[src/rtl/reg_mem_arbiter_pkg.sv]
// Shared types and helpers for the register-memory arbiter and any other
// round-robin arbiter built on rr_arbiter.
package reg_mem_arb_pkg;

  localparam int NREQ_MAX = 16;

  function automatic int calc_aw(input int height);
    return (height > 1) ? $clog2(height) : 1;
  endfunction

  function automatic int calc_idw(input int nreq);
    return (nreq > 1) ? $clog2(nreq) : 1;
  endfunction

  // Ids are sized for the largest supported requester count so one type
  // serves every arbiter instance regardless of its own N.
  localparam int IDW_MAX = calc_idw(NREQ_MAX);

  typedef logic [IDW_MAX-1:0] req_id_t;

  // Returns {found, id}: first valid requester scanning upward from ptr+1 mod n.
  function automatic logic [IDW_MAX:0] rr_pick(input logic [NREQ_MAX-1:0] valid,
                                               input req_id_t ptr,
                                               input int unsigned n);
    logic        found;
    req_id_t     id;
    int unsigned idx;
    found = 1'b0;
    id    = '0;
    for (int unsigned i = 1; i <= NREQ_MAX; i++) begin
      if (i <= n) begin
        idx = 32'(ptr) + i;
        if (idx >= n) idx = idx - n;
        if (!found && valid[idx[IDW_MAX-1:0]]) begin
          found = 1'b1;
          id    = idx[IDW_MAX-1:0];
        end
      end
    end
    return {found, id};
  endfunction

endpackage

[src/rtl/reg_mem_arbiter_if.sv]
// Requester, response and memory-side signals of the register-memory arbiter.
// master = requesters plus the memory instance, slave = the arbiter.
interface reg_mem_arbiter_if import reg_mem_arb_pkg::*; #(
  parameter int WIDTH  = 16,
  parameter int HEIGHT = 16,
  parameter int NREQ   = 4
);
  localparam int AW = calc_aw(HEIGHT);

  logic [NREQ-1:0]       req_valid_i;
  logic [NREQ-1:0]       req_ready_o;
  logic [NREQ-1:0]       req_write_i;
  logic [NREQ*AW-1:0]    req_addr_i;
  logic [NREQ*WIDTH-1:0] req_wdata_i;
  logic [NREQ-1:0]       rsp_valid_o;
  logic [WIDTH-1:0]      rsp_rdata_o;
  logic                  mem_enable_o;
  logic                  mem_write_o;
  logic [AW-1:0]         mem_addr_o;
  logic [WIDTH-1:0]      mem_wdata_o;
  logic [WIDTH-1:0]      mem_rdata_i;
  logic                  mem_hold_i;

  modport master (
    output req_valid_i, req_write_i, req_addr_i, req_wdata_i, mem_rdata_i, mem_hold_i,
    input  req_ready_o, rsp_valid_o, rsp_rdata_o,
    input  mem_enable_o, mem_write_o, mem_addr_o, mem_wdata_o
  );

  modport slave (
    input  req_valid_i, req_write_i, req_addr_i, req_wdata_i, mem_rdata_i, mem_hold_i,
    output req_ready_o, rsp_valid_o, rsp_rdata_o,
    output mem_enable_o, mem_write_o, mem_addr_o, mem_wdata_o
  );

endinterface

[src/rtl/reg_mem_arbiter_rr_arbiter.sv]
// Combinational round-robin picker: one-hot grant plus winner id, priority
// starting just above the last winner held in ptr_i.
module rr_arbiter import reg_mem_arb_pkg::*; #(
  parameter int N = 4
) (
  input  logic [N-1:0] valid_i,
  input  req_id_t      ptr_i,
  output logic [N-1:0] grant_o,
  output req_id_t      id_o,
  output logic         found_o
);

  logic [NREQ_MAX-1:0] valid_ext;

  always_comb begin
    valid_ext          = '0;
    valid_ext[N-1:0]   = valid_i;
    {found_o, id_o}    = rr_pick(valid_ext, ptr_i, N);
    grant_o            = found_o ? (N'(1) << id_o) : '0;
  end

endmodule

[src/rtl/reg_mem_arbiter.sv]
// Shares one single-port 1-cycle-latency register memory between NREQ
// requesters with round-robin grant and a routed 1-cycle-later response.
module reg_mem_arbiter import reg_mem_arb_pkg::*; #(
  parameter int WIDTH  = 16,
  parameter int HEIGHT = 16,
  parameter int NREQ   = 4
) (
  input logic               clk_i,
  input logic               rst_ni,
  reg_mem_arbiter_if.slave  bus
);

  localparam int AW = calc_aw(HEIGHT);

  req_id_t         ptr_q;
  req_id_t         win_id;
  req_id_t         pend_id_q;
  logic [NREQ-1:0] grant;
  logic            found;
  logic            accept;
  logic            pend_valid_q;
  logic            rsp_present;

  rr_arbiter #(.N(NREQ)) u_rr (
    .valid_i (bus.req_valid_i),
    .ptr_i   (ptr_q),
    .grant_o (grant),
    .id_o    (win_id),
    .found_o (found)
  );

  // Reset is folded into the handshake so nothing reaches the memory or the
  // requesters while rst_ni is low, even before the flops have cleared.
  assign accept      = rst_ni & found & ~bus.mem_hold_i;
  assign rsp_present = rst_ni & pend_valid_q & ~bus.mem_hold_i;

  always_comb begin
    bus.req_ready_o  = (rst_ni && !bus.mem_hold_i) ? grant : '0;
    bus.mem_enable_o = accept;
    bus.mem_write_o  = accept & |(grant & bus.req_write_i);
    bus.mem_addr_o   = bus.req_addr_i[0 +: AW];
    bus.mem_wdata_o  = bus.req_wdata_i[0 +: WIDTH];
    for (int k = 0; k < NREQ; k++) begin
      if (accept && grant[k]) begin
        bus.mem_addr_o  = bus.req_addr_i[k*AW +: AW];
        bus.mem_wdata_o = bus.req_wdata_i[k*WIDTH +: WIDTH];
      end
    end
    bus.rsp_valid_o  = rsp_present ? (NREQ'(1) << pend_id_q) : '0;
    bus.rsp_rdata_o  = rsp_present ? bus.mem_rdata_i : '0;
  end

  always_ff @(posedge clk_i or negedge rst_ni) begin
    if (!rst_ni) begin
      ptr_q <= req_id_t'(NREQ - 1);
    end else if (accept) begin
      ptr_q <= win_id;
    end
  end

  // A new accept re-arms the pending slot in the same cycle the old response
  // leaves, which is what sustains one operation per cycle.
  always_ff @(posedge clk_i or negedge rst_ni) begin
    if (!rst_ni) begin
      pend_valid_q <= 1'b0;
      pend_id_q    <= '0;
    end else if (accept) begin
      pend_valid_q <= 1'b1;
      pend_id_q    <= win_id;
    end else if (rsp_present) begin
      pend_valid_q <= 1'b0;
    end
  end

endmodule
[src/flat_wrapper.sv]
// flat-port wrapper written by rule: the top's interface ports become plain ports
module reg_mem_arbiter_flat import reg_mem_arb_pkg::*;
#(
  parameter int WIDTH  = 16,
  parameter int HEIGHT = 16,
  parameter int NREQ   = 4
)
  (clk_i, rst_ni, bus_req_valid_i, bus_req_write_i, bus_req_addr_i, bus_req_wdata_i, bus_mem_rdata_i, bus_mem_hold_i, bus_req_ready_o, bus_rsp_valid_o, bus_rsp_rdata_o, bus_mem_enable_o, bus_mem_write_o, bus_mem_addr_o, bus_mem_wdata_o);
  reg_mem_arbiter_if #(.WIDTH(WIDTH), .HEIGHT(HEIGHT), .NREQ(NREQ)) bus_i ();
  input logic clk_i;
  input logic rst_ni;
  input wire logic [$bits(bus_i.req_valid_i)-1:0] bus_req_valid_i;
  input wire logic [$bits(bus_i.req_write_i)-1:0] bus_req_write_i;
  input wire logic [$bits(bus_i.req_addr_i)-1:0] bus_req_addr_i;
  input wire logic [$bits(bus_i.req_wdata_i)-1:0] bus_req_wdata_i;
  input wire logic [$bits(bus_i.mem_rdata_i)-1:0] bus_mem_rdata_i;
  input wire logic [$bits(bus_i.mem_hold_i)-1:0] bus_mem_hold_i;
  output wire logic [$bits(bus_i.req_ready_o)-1:0] bus_req_ready_o;
  output wire logic [$bits(bus_i.rsp_valid_o)-1:0] bus_rsp_valid_o;
  output wire logic [$bits(bus_i.rsp_rdata_o)-1:0] bus_rsp_rdata_o;
  output wire logic [$bits(bus_i.mem_enable_o)-1:0] bus_mem_enable_o;
  output wire logic [$bits(bus_i.mem_write_o)-1:0] bus_mem_write_o;
  output wire logic [$bits(bus_i.mem_addr_o)-1:0] bus_mem_addr_o;
  output wire logic [$bits(bus_i.mem_wdata_o)-1:0] bus_mem_wdata_o;
  assign bus_i.req_valid_i = bus_req_valid_i;
  assign bus_i.req_write_i = bus_req_write_i;
  assign bus_i.req_addr_i = bus_req_addr_i;
  assign bus_i.req_wdata_i = bus_req_wdata_i;
  assign bus_i.mem_rdata_i = bus_mem_rdata_i;
  assign bus_i.mem_hold_i = bus_mem_hold_i;
  assign bus_req_ready_o = bus_i.req_ready_o;
  assign bus_rsp_valid_o = bus_i.rsp_valid_o;
  assign bus_rsp_rdata_o = bus_i.rsp_rdata_o;
  assign bus_mem_enable_o = bus_i.mem_enable_o;
  assign bus_mem_write_o = bus_i.mem_write_o;
  assign bus_mem_addr_o = bus_i.mem_addr_o;
  assign bus_mem_wdata_o = bus_i.mem_wdata_o;
  reg_mem_arbiter #(.WIDTH(WIDTH), .HEIGHT(HEIGHT), .NREQ(NREQ)) u_core (.clk_i(clk_i), .rst_ni(rst_ni), .bus(bus_i));
endmodule
[config.mk]
export PLATFORM = asap7
export DESIGN_NAME = reg_mem_arbiter_flat
export DESIGN_NICKNAME = d
export VERILOG_FILES = /design/src/rtl/reg_mem_arbiter_pkg.sv /design/src/rtl/reg_mem_arbiter_if.sv /design/src/rtl/reg_mem_arbiter_rr_arbiter.sv /design/src/rtl/reg_mem_arbiter.sv /design/src/flat_wrapper.sv
export SDC_FILE = /design/constraint.sdc
export NUM_CORES = 1
export LEC_CHECK = 0
export CAP_MARGIN = 40
export CORE_AREA = 1 1 7.7 7.9
export CORNER = TC
export DETAILED_ROUTE_END_ITERATION = 8
export DIE_AREA = 0 0 8.7 8.9
export DONT_BUFFER_PORTS = 1
export GPL_TIMING_DRIVEN = 0
export PLACE_DENSITY = 0.72
export SYNTH_ARGS = -nofsm -noshare
export SYNTH_HDL_FRONTEND = slang
export SYNTH_SLANG_ARGS = --single-unit
export TNS_END_PERCENT = 10
[constraint.sdc]
# times in ps, capacitances in fF
create_clock -name clk_i -period 340 [get_ports clk_i]
set_input_delay 34 -clock clk_i [delete_from_list [all_inputs] [get_ports clk_i]]
set_output_delay 34 -clock clk_i [all_outputs]
set_load 10 [all_outputs]
==> results.yml, run 1 <==
min_path:
  hold_class: "in -> async"
sta:
  fmax_ghz: 2.67
  postLayoutSetupSlackWorst_ps: -34.0
  relSlewSlack_pct: 64.1
  hold_violations: 0
  clock_skew_ps: 1.23
  setup_viol: 23
  fin_crit_ps: 374
  worst_pin_slew_ps: 115
  drv_slew: 0
  rsz0062_at_grt: "true"
  setup_tns_ps: -667
  min_period_over_period_pct: 110
clock_network:
  insertion_delay_ps: 35
  cts_buffers: 3
  clock_path_buffers: 2
  cts_tree: "done"
  path_clk_slew_ps: 12
  htreeDepth: 1
  root_buffer: "BUFx2"
  cts_num_sinks: 5
logic_synthesis:
  yosysSeqAreaShare_pct: 7.96
  synth_area_sq_um: 23.8
  ys_types: 23
  synth_top_area_cell: "AO31x2"
  ys_ff_latch: 5
  yosys-top-cells-area: "AO31x2, AND3x1, AND2x2"
  synth_warnings: 1
  synth_top_area_share_pct: 19.6
  synth.avg_cell_area_sq_um: 0.113
  syn_inst: 211
power:
  p_per_area_nw_per_um2: 9190
  power_leakage_nw: 25.3
  p_total_w: 0.000270
  peakVddDrop_uv: 1690
place:
  io_buffers: 0
  place.gp.congestion: 0.548
  dp_hpwl_um: 574
  dp_cells: 265
  dpl_cell_area_sq_um: 25.5
global_routing:
  grt_pass1_wl_mm: 1.07
  grtUsageTotal_pct: 10.9
  grt_max_degree: 11
  grt_pass1_vias: 2245
  globalRouteOverflowTotal: 0
setup_path:
  r2r_start: "u_core.ptr_q[1]"
  path_buf_inv: 2
  timing.critical_path.required_ps: 306
  path_max_fanout: 5
  worst-r2r-setup-slack_ps: 57
  end_kind: "output pin"
  cp-start-kind: "register"
  critPathArrivalTime_ps: 340
  r2r_cells: 8
  timing.rr.end: "u_core.pend_id_q[1]"
  path_class: "reg -> out"
  critical-path-top-delay-family: "simple AND/OR/NAND/NOR gates"
  cpMaxStageDelayCell: "DFFASRHQNx1"
  max_stage_delay_ps: 65
  cp_cell_sequence: "BUFx3, AND2x2, AO21x1, AO221x2, BUFx2, AND4x1, OR4x2"
detailed_routing:
  detailroute.via_count: 2462
  drtIter0Drc: 47
  postRouteAntennaNets: 0
  wl_um: 768
  drc_errors: 0
  first_pass_iters: 3
  vias_per_cell: 8.37
  avgRoutedWirePerCell_um: 2.61
layout:
  layout.nets: 352
  finish.utilization_pct: 65.4
  fin_area_sq_um: 29.3
  area_growth_pct: 23.1
  instances_no_fill: 294
  drive_gt1_share_pct: 59.8
  antenna_cells: 0
floorplan:
  ios: 153
  initial_core_util_pct: 53.1
  dieHeight_um: 8.90
  fp.dieArea_sq_um: 77.4
  fp.dieW_um: 8.70
  fp-row-count: 25
  core_sq_um: 44.8
status:
  violations: "negative setup slack"
  status: "complete, but fails checks"
job:
  cap_violations: 0
[cells in the final DEF, fill, tap and decap left out, types with 4 or more instances in the layout]
cell type,count
BUFx6f,17
OR4x2,20
BUFx3,18
AO31x2,20
OA211x2,5
AND3x1,44
INVx1,7
AND4x1,20
TIEHIx1,5
BUFx2,14
AND2x2,41
DFFASRHQNx1,5
AO21x1,4
[state kept, by name, indices dropped and copies added, names as in the netlist]
name,flops
u_core.ptr_q,2
u_core.pend_valid_q,1
u_core.pend_id_q,2
[synthesized netlist by cell type]
cell / n
AOI21x1: 2
NAND2x1: 3
DFFASRHQNx1: 5
AND4x1: 20
AO211x2: 1
BUFx2: 18
OAI21x1: 3
AO221x1: 1
AO21x1: 4
AO31x2: 20
NOR2x1: 1
OR2x2: 1
OA31x2: 1
INVx1: 8
AND2x2: 42
AO22x1: 1
AND3x1: 47
OA211x2: 4
OR3x1: 1
OR4x1: 21
TIEHIx1: 1
AOI221x1: 1
BUFx6f: 5
[through the flow]
step / hold slack (ps) / setup WS [ps]
detailed placement: 8.12 / -27.4
global placement: 8.05 / -24.6
CTS: 7.47 / -32.5
global route: 9.42 / -40.7
floorplan: 7.33 / -1.85
finish: 8.90 / -34.0
[final cells by class]
cell class / count / area [sq um]
plain buffers: 21 / 2.43
clock buffers: 4 / 0.292
fillers: 266 / 15.5
inverters: 8 / 0.379
multi-input cells: 176 / 20.2
flip-flops and latches: 5 / 1.90
well taps: 50 / 1.46
tie cells: 5 / 0.219
repair buffers: 25 / 2.46
[kinds of logic (layout without fill, tap and decap cells)]
group / Yosys count / in the layout / share of synthesized area [%]
AO/OA/AOI/OAI: 38 / 40 / 29.4
buffers and inverters: 31 / 58 / 10.0
flip-flops: 5 / 5 / 7.96
other: 1 / 5 / 0.184
AND/OR/NAND/NOR: 136 / 136 / 52.4
[metal layers]
| layer | routed length (um) | vias up | global-route usage (%) |
|---|---|---|---|
| M4 | 133 | 93 | 7.51 |
| M7 | 0 | - | 0 |
| M3 | 301 | 308 | 17.2 |
| M2 | 243 | 1194 | 22.0 |
| M1 | - | 867 | - |
| M6 | 0 | 0 | 0 |
| M5 | 89 | 0 | 7.37 |
[how the worst max path moves through the flow]
stage | slack [ps] | cells after the start | startpoint | endpoint
finish | -34 | 7 | u_core.ptr_q[1] | bus_mem_wdata_o[4]
global route | -41 | 7 | u_core.ptr_q[1] | bus_mem_wdata_o[10]
global placement | -25 | 6 | u_core.ptr_q[1] | bus_mem_wdata_o[4]
CTS | -32 | 6 | u_core.ptr_q[1] | bus_mem_wdata_o[10]
floorplan | -2 | 7 | u_core.ptr_q[0] | bus_mem_wdata_o[4]
detailed placement | -27 | 6 | u_core.ptr_q[1] | bus_mem_wdata_o[4]
[what timing repair did]
item                                   in CTS  in global routing
hold buffers                                2                  0
endpoints found under the hold margin       5                  0
gates cloned                                3                  5
pin swaps                                  24                 23
setup buffers                               5                 12
setup endpoints to repair                  24                 23
gates resized for setup                    43                 16
[where the power goes]
part / total [W] / leakage (nW) / internal (W) / switching [W]
registers: 0.0000237 / 0.902 / 0.0000201 / 0.00000362
logic: 0.000227 / 24.2 / 0.0000860 / 0.000141
clock network: 0.0000188 / 0.273 / 0.0000118 / 0.00000700
total: 0.000270 / 25.3 / 0.000118 / 0.000152
No activity file was read; power rests on OpenSTA's default activity.
==> inputs of run 2 (changes only) <==
- clock period: 340 -> 395 ps (I/O delays scaled with it)
==> results.yml, run 2 (same netlist as run 1, synthesis figures left out) <==
floorplan:
  core_sq_um: 44.8
  dieHeight_um: 8.90
  fp.dieArea_sq_um: 77.4
  initial_core_util_pct: 53.1
  ios: 153
  fp.dieW_um: 8.70
  fp-row-count: 25
layout:
  layout_commonest_cell: "AND3x1"
  fillers: 269
  antenna_cells: 0
  top_regs: "u_core.pend_id_q: 2 flops, u_core.ptr_q: 2 flops, u_core.pend_valid_q: 1 flops"
  drive_gt1_share_pct: 54.4
  layout_common_cells: "AND3x1, AND2x2, AO31x2, AND4x1, OR4x2"
  layout.nets: 334
  area_growth_pct: 12.4
  instances_no_fill: 276
sta:
  hold_slack_ps: 13.8
  min_period_over_period_pct: 98.7
  drv_slew: 0
  hold_violations: 0
  worst_pin_slew_ps: 116
  rsz0062_at_grt: "true"
  setup_viol: 0
  setup_tns_ps: 0
  fmax_ghz: 2.56
  fin_crit_ps: 390
  clock_skew_ps: 2.87
  relSlewSlack_pct: 63.8
setup_path:
  critPathArrivalTime_ps: 350
  cp-start-kind: "register"
  path_class: "reg -> out"
  path_max_fanout: 10
  end_kind: "output pin"
  timing.critical_path.required_ps: 356
  critPathLaunch: "u_core.ptr_q[1]"
  r2r_start: "u_core.ptr_q[1]"
power:
  power_leakage_nw: 21.2
  p_per_area_nw_per_um2: 7810
  peakVddDrop_uv: 1380
clock_network:
  cts_num_sinks: 5
  insertion_delay_ps: 37
  htreeDepth: 1
  cts_buffers: 3
  clock_path_buffers: 2
  cts_tree: "done"
  path_clk_slew_ps: 14
  root_buffer: "BUFx2"
detailed_routing:
  drc_errors: 0
  drtIter0Drc: 26
  detailroute.via_count: 2322
  vias_per_cell: 8.41
  wl_um: 719
  first_pass_iters: 4
  avgRoutedWirePerCell_um: 2.61
  postRouteAntennaNets: 0
place:
  place.gp.congestion: 0.537
  io_buffers: 0
  dp_hpwl_um: 575
  dp_cells: 265
global_routing:
  grt_pass1_vias: 2224
  globalRouteOverflowTotal: 0
  grt_pass1_wl_mm: 1.04
  grtUsageTotal_pct: 10.6
  grt_max_degree: 11
min_path:
  hold_class: "in -> async"
job:
  cap_violations: 0
status:
  status: "completed"
## run 2: stage by stage
| stage | util (%) | setup WS (ps) | total power (W) | cell area [sq um] |
|---|---|---|---|---|
| after floorplan | - | 47.6 | 0.000168 | 24.0 |
| after global placement | 56.8 | 24.3 | 0.000180 | 25.5 |
| after detailed placement | 56.8 | 24.0 | 0.000180 | 25.5 |
| after CTS | 58.8 | 0.00741 | 0.000204 | 26.4 |
| after global routing | 59.7 | -0.765 | 0.000215 | 26.8 |
| final | 59.7 | 5.10 | 0.000209 | 26.8 |
## run 2: routing by layer
metal | routed length (um) | global-route usage [%] | share of wire (%) | vias up
M7 | 0 | 0 | 0 | -
M6 | 0 | 0 | 0 | 0
M5 | 97 | 7.94 | 13 | 0
M4 | 137 | 7.56 | 19 | 94
M3 | 270 | 17.2 | 38 | 265
M2 | 212 | 20.1 | 29 | 1139
M1 | - | - | - | 824
## run 2: layout make-up
| class | count | area [sq um] | area share (%) |
|---|---|---|---|
| multi-input cells | 174 | 19.8 | 73.9 |
| well taps | 50 | 1.46 | 5.45 |
| flip-flops and latches | 5 | 1.90 | 7.08 |
| plain buffers | 23 | 2.13 | 7.95 |
| clock buffers | 4 | 0.292 | 1.09 |
| repair buffers | 7 | 0.642 | 2.40 |
| tie cells | 5 | 0.219 | 0.817 |
| inverters | 8 | 0.350 | 1.31 |
## run 2: power by group
group	total, W	switching (W)	internal, W
registers	0.0000213	0.00000398	0.0000173
clock network	0.0000167	0.00000657	0.0000101
logic	0.000171	0.000114	0.0000570
total	0.000209	0.000125	0.0000844
## run 2: worst max-delay path: stages, from the launching register on
cell         delay, ps
DFFASRHQNx1         74
AND2x2              31
AO21x1              25
AO221x1             29
BUFx2               26
BUFx2               34
AND3x1              23
OR4x2               67
## run 2: path summary, 6_finish.rpt
check                      slack, ps  depth (start not counted)             endpoint
max                                5                          7  bus_mem_wdata_o[12]
min                               14                          2  u_core.pend_id_q[1]
max reg2reg                      121                          7  u_core.pend_id_q[0]
min reg2reg                       65                          1  u_core.pend_valid_q
max in group asynchronous        358                          2      u_core.ptr_q[0]
min in group clk_i                45                          3      u_core.ptr_q[1]
## run 2: repair_timing
action	in CTS	in global routing
gates resized for setup	23	3
pin swaps	2	13
setup endpoints to repair	20	20
endpoints found under the hold margin	5	0
setup buffers	1	4
cloned	0	0
hold buffers	2	0
==> inputs of run 3 (changes only) <==
- CORE_AREA: 1 1 7.7 7.9 -> 1 1 7.2 8.6
- DIE_AREA: 0 0 8.7 8.9 -> 0 0 8.2 9.6
- PLACE_DENSITY: 0.72 -> 0.7
- SETUP_SLACK_MARGIN: default -> 40.0
==> results.yml, run 3 (same netlist as run 1, synthesis figures left out) <==
power:
  peakVddDrop_uv: 1390
  p_total_w: 0.000231
  clkPwrFrac_pct: 7.1
  power_leakage_nw: 25.2
  p_sw_share_pct: 55.9
  p_int_w: 0.000102
  p_seq_share_pct: 8.9
  net-switching-power_w: 0.000129
  combPwrFrac_pct: 84.0
  p_per_area_nw_per_um2: 7970
layout:
  instances_no_fill: 286
  layout.nets: 340
  area_growth_pct: 21.7
  antenna_cells: 0
  layout_common_cells: "AND3x1, AND2x2, AO31x2, AND4x1, OR4x2"
  layout_commonest_cell: "AND3x1"
  top_regs: "u_core.pend_id_q: 2 flops, u_core.ptr_q: 2 flops, u_core.pend_valid_q: 1 flops"
  drive_gt1_share_pct: 56.9
setup_path:
  path_max_fanout: 8
  cpMaxStageDelayCell: "OR4x2"
  r2r_cells: 8
  max_stage_delay_ps: 67
  timing.critical_path.required_ps: 356
  worst-r2r-setup-slack_ps: 127
  critPathArrivalTime_ps: 336
  cp-start-kind: "register"
  end_kind: "output pin"
  path_class: "reg -> out"
  cp_cell_sequence: "BUFx3, INVx3, AND3x4, OA211x2, BUFx6f, BUFx4f, AND3x1, OR4x2"
  timing.rr.end: "u_core.pend_id_q[0]"
  r2r_start: "u_core.ptr_q[1]"
place:
  dp_hpwl_um: 626
  dp_cells: 269
  place.gp.congestion: 0.627
  io_buffers: 0
detailed_routing:
  first_pass_iters: 4
  drtIter0Drc: 23
  vias_per_cell: 8.14
  wl_um: 761
  avgRoutedWirePerCell_um: 2.66
  detailroute.via_count: 2328
  drc_errors: 0
  postRouteAntennaNets: 0
clock_network:
  htreeDepth: 1
  clock_path_buffers: 2
  root_buffer: "BUFx2"
  cts_tree: "done"
  insertion_delay_ps: 36
  cts_buffers: 3
  path_clk_slew_ps: 12
  cts_num_sinks: 5
sta:
  fmax_ghz: 2.66
  clock_skew_ps: 1.55
  fin_crit_ps: 376
  worst_pin_slew_ps: 118
  setup_viol: 0
  min_period_over_period_pct: 95.1
  rsz0062_at_grt: "true"
  drv_slew: 0
  hold_violations: 0
  setup_tns_ps: 0
  relSlewSlack_pct: 63.2
global_routing:
  grt_use_m2_pct: 20.3
  use_m3_pct: 20.7
  top_usage_layer: "M3"
  grtUsageTotal_pct: 11.2
  globalRouteOverflowTotal: 0
  grt_max_degree: 11
  grt_pass1_vias: 2315
  grt_util_m4_pct: 5.91
  grt_pass1_wl_mm: 1.12
floorplan:
  initial_core_util_pct: 53.1
  core_sq_um: 44.9
  fp.dieW_um: 8.20
  fp-row-count: 27
  ios: 153
  dieHeight_um: 9.60
  fp.dieArea_sq_um: 78.7
status:
  status: "completed"
min_path:
  hold_class: "in -> async"
job:
  cap_violations: 0
-- run 3: through the flow --
stage | utilization, % | cell area, sq um | setup slack [ps] | hold WS, ps
6_report | 64.6 | 29.0 | 19.3 | 13.2
3_3_place_gp | 57.0 | 25.6 | 29.0 | 13.3
5_1_grt | 64.6 | 29.0 | 14.5 | 12.0
3_5_place_dp | 57.0 | 25.6 | 23.4 | 13.3
2_1_floorplan | - | 24.0 | 47.6 | 12.8
4_1_cts | 60.1 | 27.0 | 15.2 | 12.6
-- run 3: area by class of cell --
cell class,count,area (sq um)
clock buffers,4,0.292
repair buffers,13,1.20
fillers,256,15.9
tie cells,5,0.219
multi-input cells,174,19.9
plain buffers,23,3.51
well taps,54,1.57
inverters,8,0.379
flip-flops and latches,5,1.90
-- run 3: worst max path at each step --
stage	startpoint	endpoint	slack (ps)	cells past startpoint
final	u_core.ptr_q[1]	bus_mem_wdata_o[11]	19	8
after global routing	u_core.ptr_q[1]	bus_mem_wdata_o[0]	15	8
after CTS	u_core.ptr_q[1]	bus_mem_wdata_o[15]	15	6
after detailed placement	u_core.ptr_q[1]	bus_mem_wdata_o[8]	23	6
after global placement	u_core.ptr_q[1]	bus_mem_wdata_o[8]	29	6
after floorplan	u_core.ptr_q[0]	bus_mem_wdata_o[2]	48	7
-- run 3: repair_timing --
| item | in CTS | in global routing |
|---|---|---|
| hold endpoints to repair | 5 | 0 |
| resized for setup | 31 | 36 |
| pin swaps | 19 | 19 |
| gates cloned | 0 | 2 |
| hold buffers | 2 | 0 |
| setup endpoints to repair | 24 | 23 |
| setup buffers | 5 | 4 |
-- run 3: per-layer routing --
| metal | vias up | wire [um] | share of wire (%) |
|---|---|---|---|
| M1 | 836 | - | - |
| M2 | 1145 | 214 | 28 |
| M3 | 243 | 325 | 43 |
| M4 | 104 | 111 | 15 |
| M5 | 0 | 110 | 14 |
| M6 | 0 | 0 | 0 |
| M7 | - | 0 | 0 |
-- run 3: power by group through the flow --
stage / logic (W) / clock network (W) / registers, W
3_3_place_gp: 0.000156 / 0 / 0.0000222
3_5_place_dp: 0.000158 / 0 / 0.0000224
6_report: 0.000194 / 0.0000164 / 0.0000206
2_1_floorplan: 0.000146 / 0 / 0.0000217
4_1_cts: 0.000173 / 0.0000163 / 0.0000209
5_1_grt: 0.000199 / 0.0000172 / 0.0000209
-- run 3: critical path: cells and delay by family, from the launching register on --
family | cells | cell delay [ps]
AND/OR/NAND/NOR | 3 | 112
buffers and inverters | 4 | 86
flip-flops | 1 | 64
AO/OA/AOI/OAI | 1 | 33
